## config.mk

```make
export PLATFORM = ihp-sg13g2
export DESIGN_NAME = rx_dllp_scheduler
export DESIGN_NICKNAME = d
export VERILOG_FILES = /design/src/rtl/rx_dllp_scheduler.sv
export SDC_FILE = /design/constraint.sdc
export NUM_CORES = 1
export LEC_CHECK = 0
export BUFFER_PORTS_ARGS = -buffer_cell sg13g2_buf_2
export CORE_MARGIN = 20
export CORE_UTILIZATION = 50
export CTS_BUF_LIST = sg13g2_buf_4
export CTS_CLUSTER_DIAMETER = 200
export CTS_CLUSTER_SIZE = 6
export DETAILED_ROUTE_END_ITERATION = 10
export PLACE_DENSITY = 0.86
export SETUP_SLACK_MARGIN = 0.2
export SLEW_MARGIN = 40
export SYNTH_ARGS = -nofsm -noshare
export SYNTH_HDL_FRONTEND = slang
export SYNTH_SLANG_ARGS = --single-unit
```

## constraint.sdc

```tcl
create_clock -name clk -period 3.95 [get_ports clk]
set_clock_uncertainty 0.15 [all_clocks]
set_input_delay 0.395 -clock clk [delete_from_list [all_inputs] [get_ports clk]]
set_output_delay 0.395 -clock clk [all_outputs]
set_load 0.05 [all_outputs]
```

## src/rtl/rx_dllp_scheduler.sv

```systemverilog
// Receive-side DLLP scheduler: tracks the next expected TLP sequence number and
// schedules Nak, coalesced/timed Ack and UpdateFC DLLPs onto one registered output.
module rx_dllp_scheduler #(
  parameter int ACK_COALESCE = 4,
  parameter int ACK_TIMEOUT  = 16
) (
  input  logic        clk,
  input  logic        reset,
  input  logic        chk_valid,
  input  logic        chk_ok,
  input  logic        fc_update_req,
  input  logic [7:0]  fc_hdr_credit,
  input  logic [11:0] fc_data_credit,
  output logic [31:0] dllp,
  output logic        dllp_valid,
  input  logic        dllp_ready,
  output logic [11:0] next_rcv_seq
);

  typedef enum logic [1:0] {IDLE, SEND_NAK, SEND_ACK, SEND_FC} state_t;

  localparam logic [8:0]  COAL_LIM = 9'(ACK_COALESCE);
  localparam logic [15:0] TMO_LAST = 16'(ACK_TIMEOUT - 1);

  state_t      state, state_nxt;
  logic [7:0]  pend_cnt;
  logic [15:0] timer;
  logic        nak_pend, nak_sched, fc_pend;
  logic        good, bad, ack_due;
  logic        launch_nak, launch_ack, launch_fc;
  logic [11:0] seq_m1;

  assign good    = chk_valid & chk_ok;
  assign bad     = chk_valid & ~chk_ok;
  assign seq_m1  = next_rcv_seq - 12'd1;
  // The pend_cnt guard keeps a zero timer from firing an empty Ack.
  assign ack_due = (pend_cnt != 8'd0) &&
                   (({1'b0, pend_cnt} >= COAL_LIM) || (timer == TMO_LAST));

  always_comb begin
    state_nxt  = state;
    launch_nak = 1'b0;
    launch_ack = 1'b0;
    launch_fc  = 1'b0;
    case (state)
      IDLE: begin
        if (nak_pend) begin
          state_nxt  = SEND_NAK;
          launch_nak = 1'b1;
        end else if (ack_due) begin
          state_nxt  = SEND_ACK;
          launch_ack = 1'b1;
        end else if (fc_pend) begin
          state_nxt  = SEND_FC;
          launch_fc  = 1'b1;
        end
      end
      default: begin
        if (dllp_ready) state_nxt = IDLE;
      end
    endcase
  end

  always_ff @(posedge clk or posedge reset) begin
    if (reset) begin
      state        <= IDLE;
      dllp         <= 32'h0;
      dllp_valid   <= 1'b0;
      next_rcv_seq <= 12'd0;
      pend_cnt     <= 8'd0;
      timer        <= 16'd0;
      nak_pend     <= 1'b0;
      nak_sched    <= 1'b0;
      fc_pend      <= 1'b0;
    end else begin
      state      <= state_nxt;
      dllp_valid <= (state_nxt != IDLE);

      if (launch_nak)
        dllp <= {8'h10, 8'h00, 4'h0, seq_m1};
      else if (launch_ack)
        dllp <= {8'h00, 8'h00, 4'h0, seq_m1};
      else if (launch_fc)
        dllp <= {8'h40, 2'b00, fc_hdr_credit, 2'b00, fc_data_credit};

      if (good) next_rcv_seq <= next_rcv_seq + 12'd1;

      // A TLP accepted on the launch edge starts the next Ack window.
      if (launch_nak || launch_ack)
        pend_cnt <= good ? 8'd1 : 8'd0;
      else if (good && pend_cnt != 8'hFF)
        pend_cnt <= pend_cnt + 8'd1;

      if (launch_nak || launch_ack || pend_cnt == 8'd0)
        timer <= 16'd0;
      else if (timer != TMO_LAST)
        timer <= timer + 16'd1;

      nak_pend <= (nak_pend & ~launch_nak) | (bad & ~nak_sched);
      if (good)
        nak_sched <= 1'b0;
      else if (bad)
        nak_sched <= 1'b1;

      fc_pend <= (fc_pend & ~launch_fc) | fc_update_req;
    end
  end

endmodule

```

# Word level (Yosys, flattened, before mapping)
# Index checks and enable logic that the tools add are counted.
# Widths: inputs -> output; s select.
# word_totals
reg_bits	74
output_inout_bits	45
# classes
reduce_logical	13
n_eq_ne	3
mux	24
bitwise_logic	11
n_addsub	4
magnitude_cmp	1
# ops
op	n
$mux 32	3
$mux 16	2
$add 16x1->16 const B	1
$eq 16x4->1 const B	1
$mux 8	2
$ne 16x4->1 const B	1
$add 12x1->12 const B	1
$mux 1	12
$sub 12x1->12 const B	1
$mux 2	5
$add 8x1->8 const B	1
$ge 8x3->1 const B	1
$logic_not 8->1	1
$ne 8x8->1 const B	1
$reduce_bool 2->1	4
$reduce_bool 8->1	1
$and 1x1->1	5
$not 1->1	4
$logic_or 1x1->1	3
$reduce_bool 3->1	1
$logic_and 1x1->1	2
$logic_not 2->1	1
$or 1x1->1	2

# Logic depth before layout (Yosys ltp)
# Gate-level depths: netlist of the first run.
# depth
ltp_word	9
ltp_mapped	8
ltp_nobuf	5

# Least setup slack after synthesis of the first run
# OpenSTA, ideal clock, no wires.
# synth_path
path_type	register to register
startpoint	register next_rcv_seq[1]
endpoint	register next_rcv_seq[11]
stages_incl_launch_ff	6
path_slack_ps	2466
arrival_time_ps	1204
required_ps	3670
setup_time_ps	130
n_path_buf	0
cell_sequence	dfrbpq_1 > nand4_1 > nor3_2 > and3_1 > nand3_1 > xnor2_1
# synth_between
elab_chain_len	1
# synth_lines
element	line	rtl
from (decl)	17	output logic [11:0] next_rcv_seq
from (signal assigned)	86	if (good) next_rcv_seq <= next_rcv_seq + 12'd1;
$add 12x1->12	86	
# Every way passes these cells.
# A chain may end at the register's enable or synchronous reset.

# Worst setup path after layout of the first run
# layout_path
startpoint	register timer[1]
endpoint	register dllp[10]
# layout_between
elab_chain_len	8
# layout_lines
element	line	rtl
from (decl)	27	logic [15:0] timer;
from (signal assigned)	97	timer <= timer + 16'd1;
$eq 16x4->1 (*)	38	(({1'b0, pend_cnt} >= COAL_LIM) || (timer == TMO_LAST));
$logic_or 1x1->1 (*)	38	
$logic_and 1x1->1 (*)	37	assign ack_due = (pend_cnt != 8'd0) &&
$mux 1	50	end else if (ack_due) begin
$mux 1	47	if (nak_pend) begin
$mux 1	45	case (state)
$mux 32	81	else if (launch_ack)
$mux 32	79	if (launch_nak)
to (signal assigned)	80	dllp <= {8'h10, 8'h00, 4'h0, seq_m1};
to (signal assigned)	82	dllp <= {8'h00, 8'h00, 4'h0, seq_m1};
to (signal assigned)	84	dllp <= {8'h40, 2'b00, fc_hdr_credit, 2'b00, fc_data_credit};
to (decl)	14	output logic [31:0] dllp,
# Every way passes the cells marked *; elsewhere a longest branch is shown, timed or not.

==> results of run 1 <==
cell type report:
cell class	count	area share (%)
sequential	64	47.9
clock buffer	17	3.77
tie	10	1.11
multi-input combinational	207	34.1
inverter	31	2.58
timing repair buffer	80	10.5
cells by family after synthesis:
| family | count (synthesis) | share of synthesized area [%] |
|---|---|---|
| buffers and inverters | 52 | 7.26 |
| flip-flops | 64 | 54.1 |
| other | 1 | 0.125 |
| XOR/XNOR | 41 | 10.3 |
| AND/OR/NAND/NOR | 117 | 18.9 |
| AO/OA/AOI/OAI | 49 | 9.35 |
per-layer routing:
layer | vias to the layer above | part of all wire [%] | GRT usage, %
Metal3 | 49 | 41 | 10.1
Metal4 | 0 | 2.5 | 0.256
Metal1 | 1309 | - | -
Metal5 | - | 0 | 0
Metal2 | 1120 | 57 | 17.7
worst max-delay path, cell delays in order (launching register included):
cell and delay (ns):
dfrbpq_1 0.22, and4_1 0.25, and4_2 0.24, a22oi_1 0.25
buf_1 0.20, a22oi_1 0.13, o21ai_1 0.07
through the flow:
step / hold slack [ns] / area (sq um) / utilization (%) / worst slack (ns) / std cells
global placement: 0.119 / 6300 / 57.7 / 2.32 / 392
detailed placement: 0.121 / 6300 / 57.7 / 2.27 / 392
finish: 0.130 / 6550 / 59.9 / 2.30 / 409
floorplan: 0.107 / 5860 / - / 2.08 / 333
CTS: 0.113 / 6550 / 59.9 / 2.28 / 409
global route: 0.105 / 6550 / 59.9 / 2.12 / 409
power groups by stage:
| stage | registers [mW] | logic, mW | clock network (mW) |
|---|---|---|---|
| after global routing | 1.25 | 0.804 | 0.323 |
| final | 1.24 | 0.743 | 0.296 |
| after global placement | 1.24 | 0.728 | 0 |
| after detailed placement | 1.25 | 0.746 | 0 |
| after floorplan | 1.43 | 0.388 | 0 |
| after CTS | 1.24 | 0.750 | 0.303 |
worst paths after layout:
kind,slack (ns),to,start,cells past startpoint
worst max-delay path,2.30,dllp[10],timer[1],6
worst min-delay path,0.13,fc_pend,fc_update_req,2
worst max register to register,2.30,dllp[10],timer[1],6
worst min register to register,0.13,nak_pend,nak_sched,1
max in group asynchronous,2.56,pend_cnt[6],reset,6
min in group asynchronous,0.27,dllp[17],reset,2
cells in the final DEF, fill, tap and decap left out, types with 3 or more instances in the layout:
cell      instances
nor4_2            4
and3_1            3
or2_1             3
inv_1            31
nand3_1           9
nor4_1            5
dfrbpq_1         64
a21o_1            6
buf_4            17
xor2_1           13
a22oi_1          12
a221oi_1          9
nor2b_1           6
o21ai_1          14
nor3_1           11
nand2_1          19
nand4_1           9
buf_1            20
and2_1            6
a21oi_1           7
xnor2_1          28
buf_2            60
nor2_1           33
tielo            10
flip-flops by register name (all words and copies together), names as in the netlist:
name,cells
state,2
timer,16
nak_pend,1
next_rcv_seq,12
dllp_valid,1
dllp,22
nak_sched,1
pend_cnt,8
fc_pend,1
==> run metrics, run 1 <==
vias per cell=6.06; Clock Latency Late Sink=0.28 ns; cells after synthesis=324; worst slew pin tran=0.391 ns; slew margin rel.=84.4%; Slew Viols, Final=0; grt total ovfl=0; WP data arrival=1.65 ns; overall power=2.27 mW; P_sw=0.746 mW; WS Path Type=flip-flop to flip-flop; Layout fillers=562; HPWL after DPL=8370 um; Yosys Warn Count=1; clock power share=13.0%; core area=10900 sq um; maximum ir drop on the vdd rail=4.32 mV; Routed Metal4 length=260 um; wirelength, routed=10500 um; largest area contributor in the netlist=dfrbpq_1; startpoint types=flip-flop; Post CTS Setup Buffer Count=0; number of antenna violations at the first check in global routing=0; Synth Flop Type=dfrbpq_1; FF+latch area=3140 sq um; CTS sink count=64; Period Utilization, post-route=41.8%; PortBufs=60; Switching Fraction=32.8%; First DRT Iteration DRCs=143; final net count=437; CTS Hold Bufs=0; PwrDens=347 nW/um^2; Comb pwr share=32.7%; drt drc=0; Internal=1.53 mW; Synth area leaders=dfrbpq_1 (54%), xnor2_1 (7.0%), nor2_1 (4.1%), xor2_1 (3.3%), inv_1 (2.9%); Antenna Cells=0; count of cell types in the netlist=33; Avg WL per Cell=25.7 um; Num CTS Buffers=17; layout cell share with drive strength beyond 1=21.0%; Initial Utilization=53.1%; multi-input logic area=2230 sq um; vias in the first global route=2463; cell area after synthesis=5800 sq um; # H-tree levels=4; Hold Fails Final Rpt=0; TritonRoute pass-1 iters=4; Routed Antenna Nets=0; Pleak=308 nW; GPL Wtd Cong=0.532; WP data required=3.95 ns; root buffer cell=buf_4; first-pass GRT wire length=16200 um; endpoints failing setup=0; clock slew at the register clock pins of the worst setup and hold paths=0.04 ns; CP max FO=8; Metal2 wire length=5950 um; CP endpoint kind=flip-flop; CTS tree=built; failing checks=fanout limit; max-fanout violation count=1; status=complete, but fails checks; Tap Count=0; average size of a mapped cell=17.9 sq um; largest net degree at the start of global routing=17; Die ar.=21800 sq um; HP Class=input pin to flip-flop; DR WL Metal3=4320 um; vias post-DR=2478; num rows=27; total track usage=6.77%; Post-synth top cells=dfrbpq_1 (64), nor2_1 (33), inv_1 (31), xnor2_1 (28), nand2_1 (19); die width=148 um; post-synth top area share=54.1%; number of gates resized after cts=0; Top Ports=71; count leader, synth=dfrbpq_1; unrepaired setup endpoints after global routing=false; #FFs+latches synth=64; # Max-Cap Violations=0; fin crit period=1.65 ns; Flop pwr share=54.3%; Fmax achieved=606 MHz; sequential area share after synthesis=54.1%; synthesis-to-layout area growth=12.9%; Final TNS setup=0 ns; Clock Tree Buf Depth=2; die height=148 um
No activity file was read; power rests on OpenSTA's default activity.
==> inputs of run 2 (changes only) <==
--- a/config.mk
+++ b/config.mk
@@ -12,7 +12,7 @@
 export CTS_CLUSTER_DIAMETER = 200
 export CTS_CLUSTER_SIZE = 6
 export DETAILED_ROUTE_END_ITERATION = 10
-export PLACE_DENSITY = 0.86
+export PLACE_DENSITY = 0.89
 export SETUP_SLACK_MARGIN = 0.2
 export SLEW_MARGIN = 40
 export SYNTH_ARGS = -nofsm -noshare
==> constraint.sdc (replaced) <==
create_clock -name clk -period 1.4 [get_ports clk]
set_clock_uncertainty 0.15 [all_clocks]
set_input_delay 0.14 -clock clk [delete_from_list [all_inputs] [get_ports clk]]
set_output_delay 0.14 -clock clk [all_outputs]
set_load 0.05 [all_outputs]
==> run 2 against run 1 <==
Compared with the run above: the flow finishes with violations (fanout limit, setup timing); combinational power rose to 3.8 times the previous value; power increased to 3.2 times the previous value; wire length rose by 38%; fmax increased by 12%; clock power grew to 3.3 times the previous value; sequential power rose to 2.8 times the previous value; critical endpoint unchanged; critical path type unchanged; first-iteration DRC count grew 64%; largest cell class unchanged.
==> run metrics, run 2 (synthesized netlist as in run 1, its figures left out) <==
status=complete, but fails checks (unchanged); failing checks=fanout limit, setup timing (was fanout limit); overall power=7.32 mW (was 2.27 mW); clock power share=13.3% (was 13.0%); most used cell, CP=a22oi_1 (unchanged); Switching Fraction=34.9% (was 32.8%); Pleak=261 nW (was 308 nW); Num CTS Buffers=17 (unchanged); Routed Metal4 length=1220 um (was 260 um); CTS sink count=64 (unchanged); # Max-Cap Violations=0 (unchanged); WP data arrival=1.48 ns (was 1.65 ns); endpoints failing setup=22 (was 0); TritonRoute pass-1 iters=4 (unchanged); first-pass GRT wire length=21700 um (was 16200 um); CP endpoint kind=flip-flop (unchanged); PortBufs=60 (unchanged); pre-CTS WS=-0.0464 ns (was 2.27 ns); fin crit period=1.48 ns (was 1.65 ns); die height=148 um (unchanged); Routed Antenna Nets=0 (unchanged); Tap Count=0 (unchanged); Final Cell Area=7810 sq um (was 6550 sq um); Placed Area=6580 sq um (was 6300 sq um); largest net degree at the start of global routing=17 (unchanged); Initial Utilization=53.1% (unchanged); Cell Count, Final, Fillers Out=506 (was 409); First DRT Iteration DRCs=234 (was 143); GPL Wtd Cong=0.544 (was 0.532); DR WL Metal3=5180 um (was 4320 um); vias in the first global route=3018 (was 2463); PwrDens=938 nW/um^2 (was 347 nW/um^2); worst-case reg-to-reg path depth=7 (was 6); CP max stage delay=0.27 ns (was 0.25 ns); startpoint types=flip-flop (unchanged); vias per cell=6.22 (was 6.06); drt drc=0 (unchanged); wirelength, routed=14500 um (was 10500 um); Period Utilization, post-route=105% (was 41.8%); Die ar.=21800 sq um (unchanged); Top Ports=71 (unchanged); num rows=27 (unchanged); minimum hold slack=0.0201 ns (was 0.130 ns); synthesis-to-layout area growth=34.7% (was 12.9%); placed cells=412 (was 392); critical-path cell list=nor4_2 -> and4_2 -> a22oi_1 -> buf_4 -> buf_1 -> a22oi_1 -> o21ai_1 (was and4_1 -> and4_2 -> a22oi_1 -> buf_1 -> a22oi_1 -> o21ai_1); CP max FO=6 (was 8); total track usage=9.04% (was 6.77%); layout cell share with drive strength beyond 1=30.6% (was 21.0%); P_sw=2.55 mW (was 0.746 mW); Worst Hold Path Cells=3 (was 2); Fmax achieved=677 MHz (was 606 MHz); Clock Tree Buf Depth=2 (unchanged); PnR worst setup slack=-0.0769 ns (was 2.30 ns); core area=10900 sq um (unchanged); WS Path Type=flip-flop to flip-flop (unchanged); Metal2 wire length=8110 um (was 5950 um); Final Util=71.5% (was 59.9%); clock slew at the register clock pins of the worst setup and hold paths=0.05 ns (was 0.04 ns); max-fanout violation count=1 (unchanged); worst slew pin tran=0.306 ns (was 0.391 ns); CTS tree=built (unchanged); Flop pwr share=48.0% (was 54.3%); final net count=519 (was 437); HP Class=input pin to flip-flop (unchanged); grt total ovfl=0 (unchanged); slew margin rel.=87.8% (was 84.4%); top flop regs=dllp x22, timer x16, next_rcv_seq x12 (unchanged); Final TNS setup=-0.448 ns (was 0 ns); Clock Latency Late Sink=0.29 ns (was 0.28 ns); unrepaired setup endpoints after global routing=true (was false); Comb pwr share=38.6% (was 32.7%); HPWL after DPL=9420 um (was 8370 um); Slew Viols, Final=0 (unchanged); commonest non-fill, non-tap cells in the layout=buf_2 (69), buf_1 (55), inv_1 (45), dfrbpq_1 (45), xnor2_1 (28) (was dfrbpq_1 (64), buf_2 (60), nor2_1 (33), inv_1 (31), xnor2_1 (28)); Biggest register=dllp (unchanged); Avg WL per Cell=28.7 um (was 25.7 um); # H-tree levels=4 (unchanged); Hold Fails Final Rpt=0 (unchanged); max reg flops=22 (unchanged); Internal=4.77 mW (was 1.53 mW); die width=148 um (unchanged); vias post-DR=3147 (was 2478); root buffer cell=buf_4 (unchanged); WP data required=1.41 ns (was 3.95 ns); Crit-path slowest cell=and4_2 (was and4_1); number of antenna violations at the first check in global routing=0 (unchanged); maximum ir drop on the vdd rail=12.5 mV (was 4.32 mV); commonest non-fill, non-tap cell in the layout=buf_2 (was dfrbpq_1); Antenna Cells=0 (unchanged)
## run 2: cell count changes in the layout (fill, tap and decap cells not counted), moves of 6 or more
cell	change
inv_1	+14
dfrbpq_2	+19
dfrbpq_1	-19
dlygate4sd3_1	+26
nor2_1	-19
nor2_2	+19
buf_2	+9
buf_8	+6
buf_1	+35
## run 2: power groups by stage
stage,combinational [mW],sequential [mW],clock (mW)
finish,2.83,3.52,0.975
global route,2.98,3.54,1.06
CTS,2.65,3.49,0.965
floorplan,1.22,4.04,0
detailed placement,2.32,3.52,0
global placement,2.22,3.49,0
## run 2: final cells by class
| cell class | instances | area [sq um] |
|---|---|---|
| multi-input cells | 207 | 2360 |
| inverters | 31 | 171 |
| tie cells | 10 | 72.6 |
| flip-flops and latches | 64 | 3170 |
| clock buffers | 17 | 247 |
| clock inverters | 15 | 81.6 |
| repair buffers | 162 | 1710 |
| fillers | 447 | 3120 |
## run 2: final timing paths
path                       startpoint              end  slack [ns]
min                            chk_ok  next_rcv_seq[0]        0.02
min in group asynchronous       reset         dllp[17]        0.31
max                          timer[5]         dllp[10]       -0.08
max in group asynchronous       reset  next_rcv_seq[8]        0.34
min reg2reg                 nak_sched         nak_pend        0.13
max reg2reg                  timer[5]         dllp[10]       -0.08
## run 2: what timing repair did
action / in CTS / in global routing
hold endpoints to repair: 28 / 0
hold buffers: 26 / 0
setup buffers: 29 / 7
pin swaps: 30 / 13
cloned: 0 / 0
gates resized for setup: 32 / 4
endpoints found under the setup margin: 51 / 56
## run 2: layer usage
| metal | part of all wire [%] | global-route usage, % | vias up |
|---|---|---|---|
| Metal5 | 0.028 | 0 | - |
| Metal4 | 8.4 | 1.00 | 2 |
| Metal2 | 56 | 25.9 | 1469 |
| Metal3 | 36 | 11.3 | 187 |
| Metal1 | - | - | 1489 |
## run 2: critical path: cells and delay by family, from the launching register on
family | cells | cell delay [ns]
AO/OA/AOI/OAI | 3 | 0.31
AND/OR/NAND/NOR | 2 | 0.50
buffers and inverters | 2 | 0.19
flip-flops | 1 | 0.20
==> inputs of run 3 (changes only) <==
--- a/config.mk
+++ b/config.mk
@@ -12,8 +12,9 @@
 export CTS_CLUSTER_DIAMETER = 200
 export CTS_CLUSTER_SIZE = 6
 export DETAILED_ROUTE_END_ITERATION = 10
-export PLACE_DENSITY = 0.89
-export SETUP_SLACK_MARGIN = 0.2
+export PLACE_DENSITY = 0.86
+export RECOVER_POWER = 100
+export SETUP_SLACK_MARGIN = 0.1
 export SLEW_MARGIN = 40
 export SYNTH_ARGS = -nofsm -noshare
 export SYNTH_HDL_FRONTEND = slang
==> constraint.sdc (replaced) <==
create_clock -name clk -period 1.5 [get_ports clk]
set_clock_uncertainty 0.15 [all_clocks]
set_input_delay 0.15 -clock clk [delete_from_list [all_inputs] [get_ports clk]]
set_output_delay 0.15 -clock clk [all_outputs]
set_load 0.05 [all_outputs]
==> run 3 against run 2 <==
Compared with the run above: the run ends with fanout limit unresolved; utilization decreased by 3.7 points; critical path depth unchanged; largest power group unchanged; die area unchanged; sequential power decreased by 7.1%; first-iteration DRC count increased by 29%; final cell count decreased by 4.7%.
==> run metrics, run 3 (synthesized netlist as in run 1, its figures left out) <==
status=complete, but fails checks (unchanged); failing checks=fanout limit (was fanout limit, setup timing); Metal2 wire length=7080 um (was 8110 um); num rows=27 (unchanged); HPWL after DPL=8640 um (was 9420 um); maximum ir drop on the vdd rail=8.23 mV (was 12.5 mV); CP Launch Point=pend_cnt[7] (was timer[5]); WS Path Type=flip-flop to flip-flop (unchanged); CP max FO=4 (was 6); fin crit period=1.43 ns (was 1.48 ns); total track usage=7.56% (was 9.04%); GPL Wtd Cong=0.534 (was 0.544); slew margin rel.=87.4% (was 87.8%); grt total ovfl=0 (unchanged); vias post-DR=2916 (was 3147); Tap Count=0 (unchanged); Avg WL per Cell=26.2 um (was 28.7 um); Final TNS setup=0 ns (was -0.448 ns); HP Class=flip-flop to flip-flop (was input pin to flip-flop); commonest non-fill, non-tap cells in the layout=buf_1 (76), dfrbpq_1 (52), inv_1 (45), nor2_1 (30), buf_2 (29) (was buf_2 (69), buf_1 (55), inv_1 (45), dfrbpq_1 (45), xnor2_1 (28)); die height=148 um (unchanged); root buffer cell=buf_4 (unchanged); Num CTS Buffers=17 (unchanged); core area=10900 sq um (unchanged); # H-tree levels=4 (unchanged); first-pass GRT wire length=18200 um (was 21700 um); WP data required=1.51 ns (was 1.41 ns); Biggest register=dllp (unchanged); Clock Tree Buf Depth=2 (unchanged); Hold Fails Final Rpt=0 (unchanged); synthesis-to-layout area growth=27.8% (was 34.7%); vias in the first global route=2709 (was 3018); wirelength, routed=12600 um (was 14500 um); Antenna Cells=0 (unchanged); # Max-Cap Violations=0 (unchanged); largest net degree at the start of global routing=17 (unchanged); drt drc=0 (unchanged); top flop regs=dllp x22, timer x16, next_rcv_seq x12 (unchanged); worst slew pin tran=0.316 ns (was 0.306 ns); CP endpoint kind=flip-flop (unchanged); max-fanout violation count=1 (unchanged); max reg flops=22 (unchanged); die width=148 um (unchanged); TritonRoute pass-1 iters=4 (unchanged); Initial Utilization=53.1% (unchanged); startpoint types=flip-flop (unchanged); Period Utilization, post-route=95.3% (was 105%); WP data arrival=1.44 ns (was 1.48 ns); PortBufs=60 (unchanged); layout cell share with drive strength beyond 1=17.6% (was 30.6%); Routed Metal4 length=796 um (was 1220 um); vias per cell=6.05 (was 6.22); minimum hold slack=0.127 ns (was 0.0201 ns); Fmax achieved=700 MHz (was 677 MHz); DR WL Metal3=4720 um (was 5180 um); Routed Antenna Nets=0 (unchanged); CTS tree=built (unchanged); FF-to-FF Start=pend_cnt[7] (was timer[5]); PwrDens=861 nW/um^2 (was 938 nW/um^2); CTS sink count=64 (unchanged); Placed Area=6400 sq um (was 6580 sq um); endpoints failing setup=0 (was 22); unrepaired setup endpoints after global routing=true (unchanged); hold_sp=nak_sched (was chk_ok); Top Ports=71 (unchanged); clock slew at the register clock pins of the worst setup and hold paths=0.05 ns (about the same); final net count=496 (was 519); First DRT Iteration DRCs=301 (was 234); Pleak=270 nW (was 261 nW); Slew Viols, Final=0 (unchanged); Clock Latency Late Sink=0.28 ns (was 0.29 ns); number of antenna violations at the first check in global routing=0 (unchanged); commonest non-fill, non-tap cell in the layout=buf_1 (was buf_2); Final Cell Area=7410 sq um (was 7810 sq um); Die ar.=21800 sq um (unchanged)
-- run 3: cell types whose count changed in the layout (fill, tap and decap cells not counted), sizes merged --
cell,delta
inv,-1
buf,-23
-- run 3: worst paths after layout --
kind,slack [ns],cells after the start,endpoint
worst max-delay path,0.07,7,dllp[7]
worst min-delay path,0.13,1,nak_pend
worst max register to register,0.07,7,dllp[7]
worst min register to register,0.13,1,nak_pend
max in group asynchronous,0.23,5,pend_cnt[1]
min in group asynchronous,0.44,3,dllp[21]
-- run 3: through the flow --
step / worst slack (ns) / util (%) / cells / power (mW)
floorplan: 0.111 / - / 333 / 4.78
global placement: 0.101 / 58.6 / 400 / 5.23
detailed placement: 0.0138 / 58.6 / 400 / 5.30
CTS: 0.105 / 66.2 / 464 / 6.24
global route: 0.00281 / 67.8 / 482 / 6.65
finish: 0.0712 / 67.8 / 482 / 6.38
-- run 3: layer usage --
metal	up-vias	global-route usage, %	part of all wire (%)
Metal1	1440	-	-
Metal2	1345	21.2	56
Metal3	127	10.2	37
Metal4	4	0.213	6.3
Metal5	-	0	0.25
-- run 3: area by class of cell --
type / instances / area (sq um)
Fill cell: 506 / 3520
Sequential cell: 64 / 3160
Multi-Input combinational cell: 207 / 2290
Timing Repair Buffer: 139 / 1390
Clock buffer: 17 / 247
Inverter: 31 / 169
Clock inverter: 14 / 76.2
Tie cell: 10 / 72.6
-- run 3: timing repair --
action / CTS / global route
setup buffers: 7 / 18
pin swaps: 5 / 18
hold buffers: 26 / 0
endpoints found under the hold margin: 30 / 0
setup endpoints to repair: 24 / 38
resized for setup: 3 / 32
-- run 3: where the power goes --
group	internal [mW]	switching [mW]
sequential	2.99	0.284
clock	0.440	0.435
combinational	0.797	1.43
total	4.22	2.15
-- run 3: worst max-delay path: stages (launching register included) --
cell      delay (ns)
dfrbpq_2        0.20
nor4_2          0.17
buf_2           0.14
nand3b_1        0.15
a22oi_1         0.20
buf_2           0.15
nor2b_2         0.11
a221oi_1        0.04
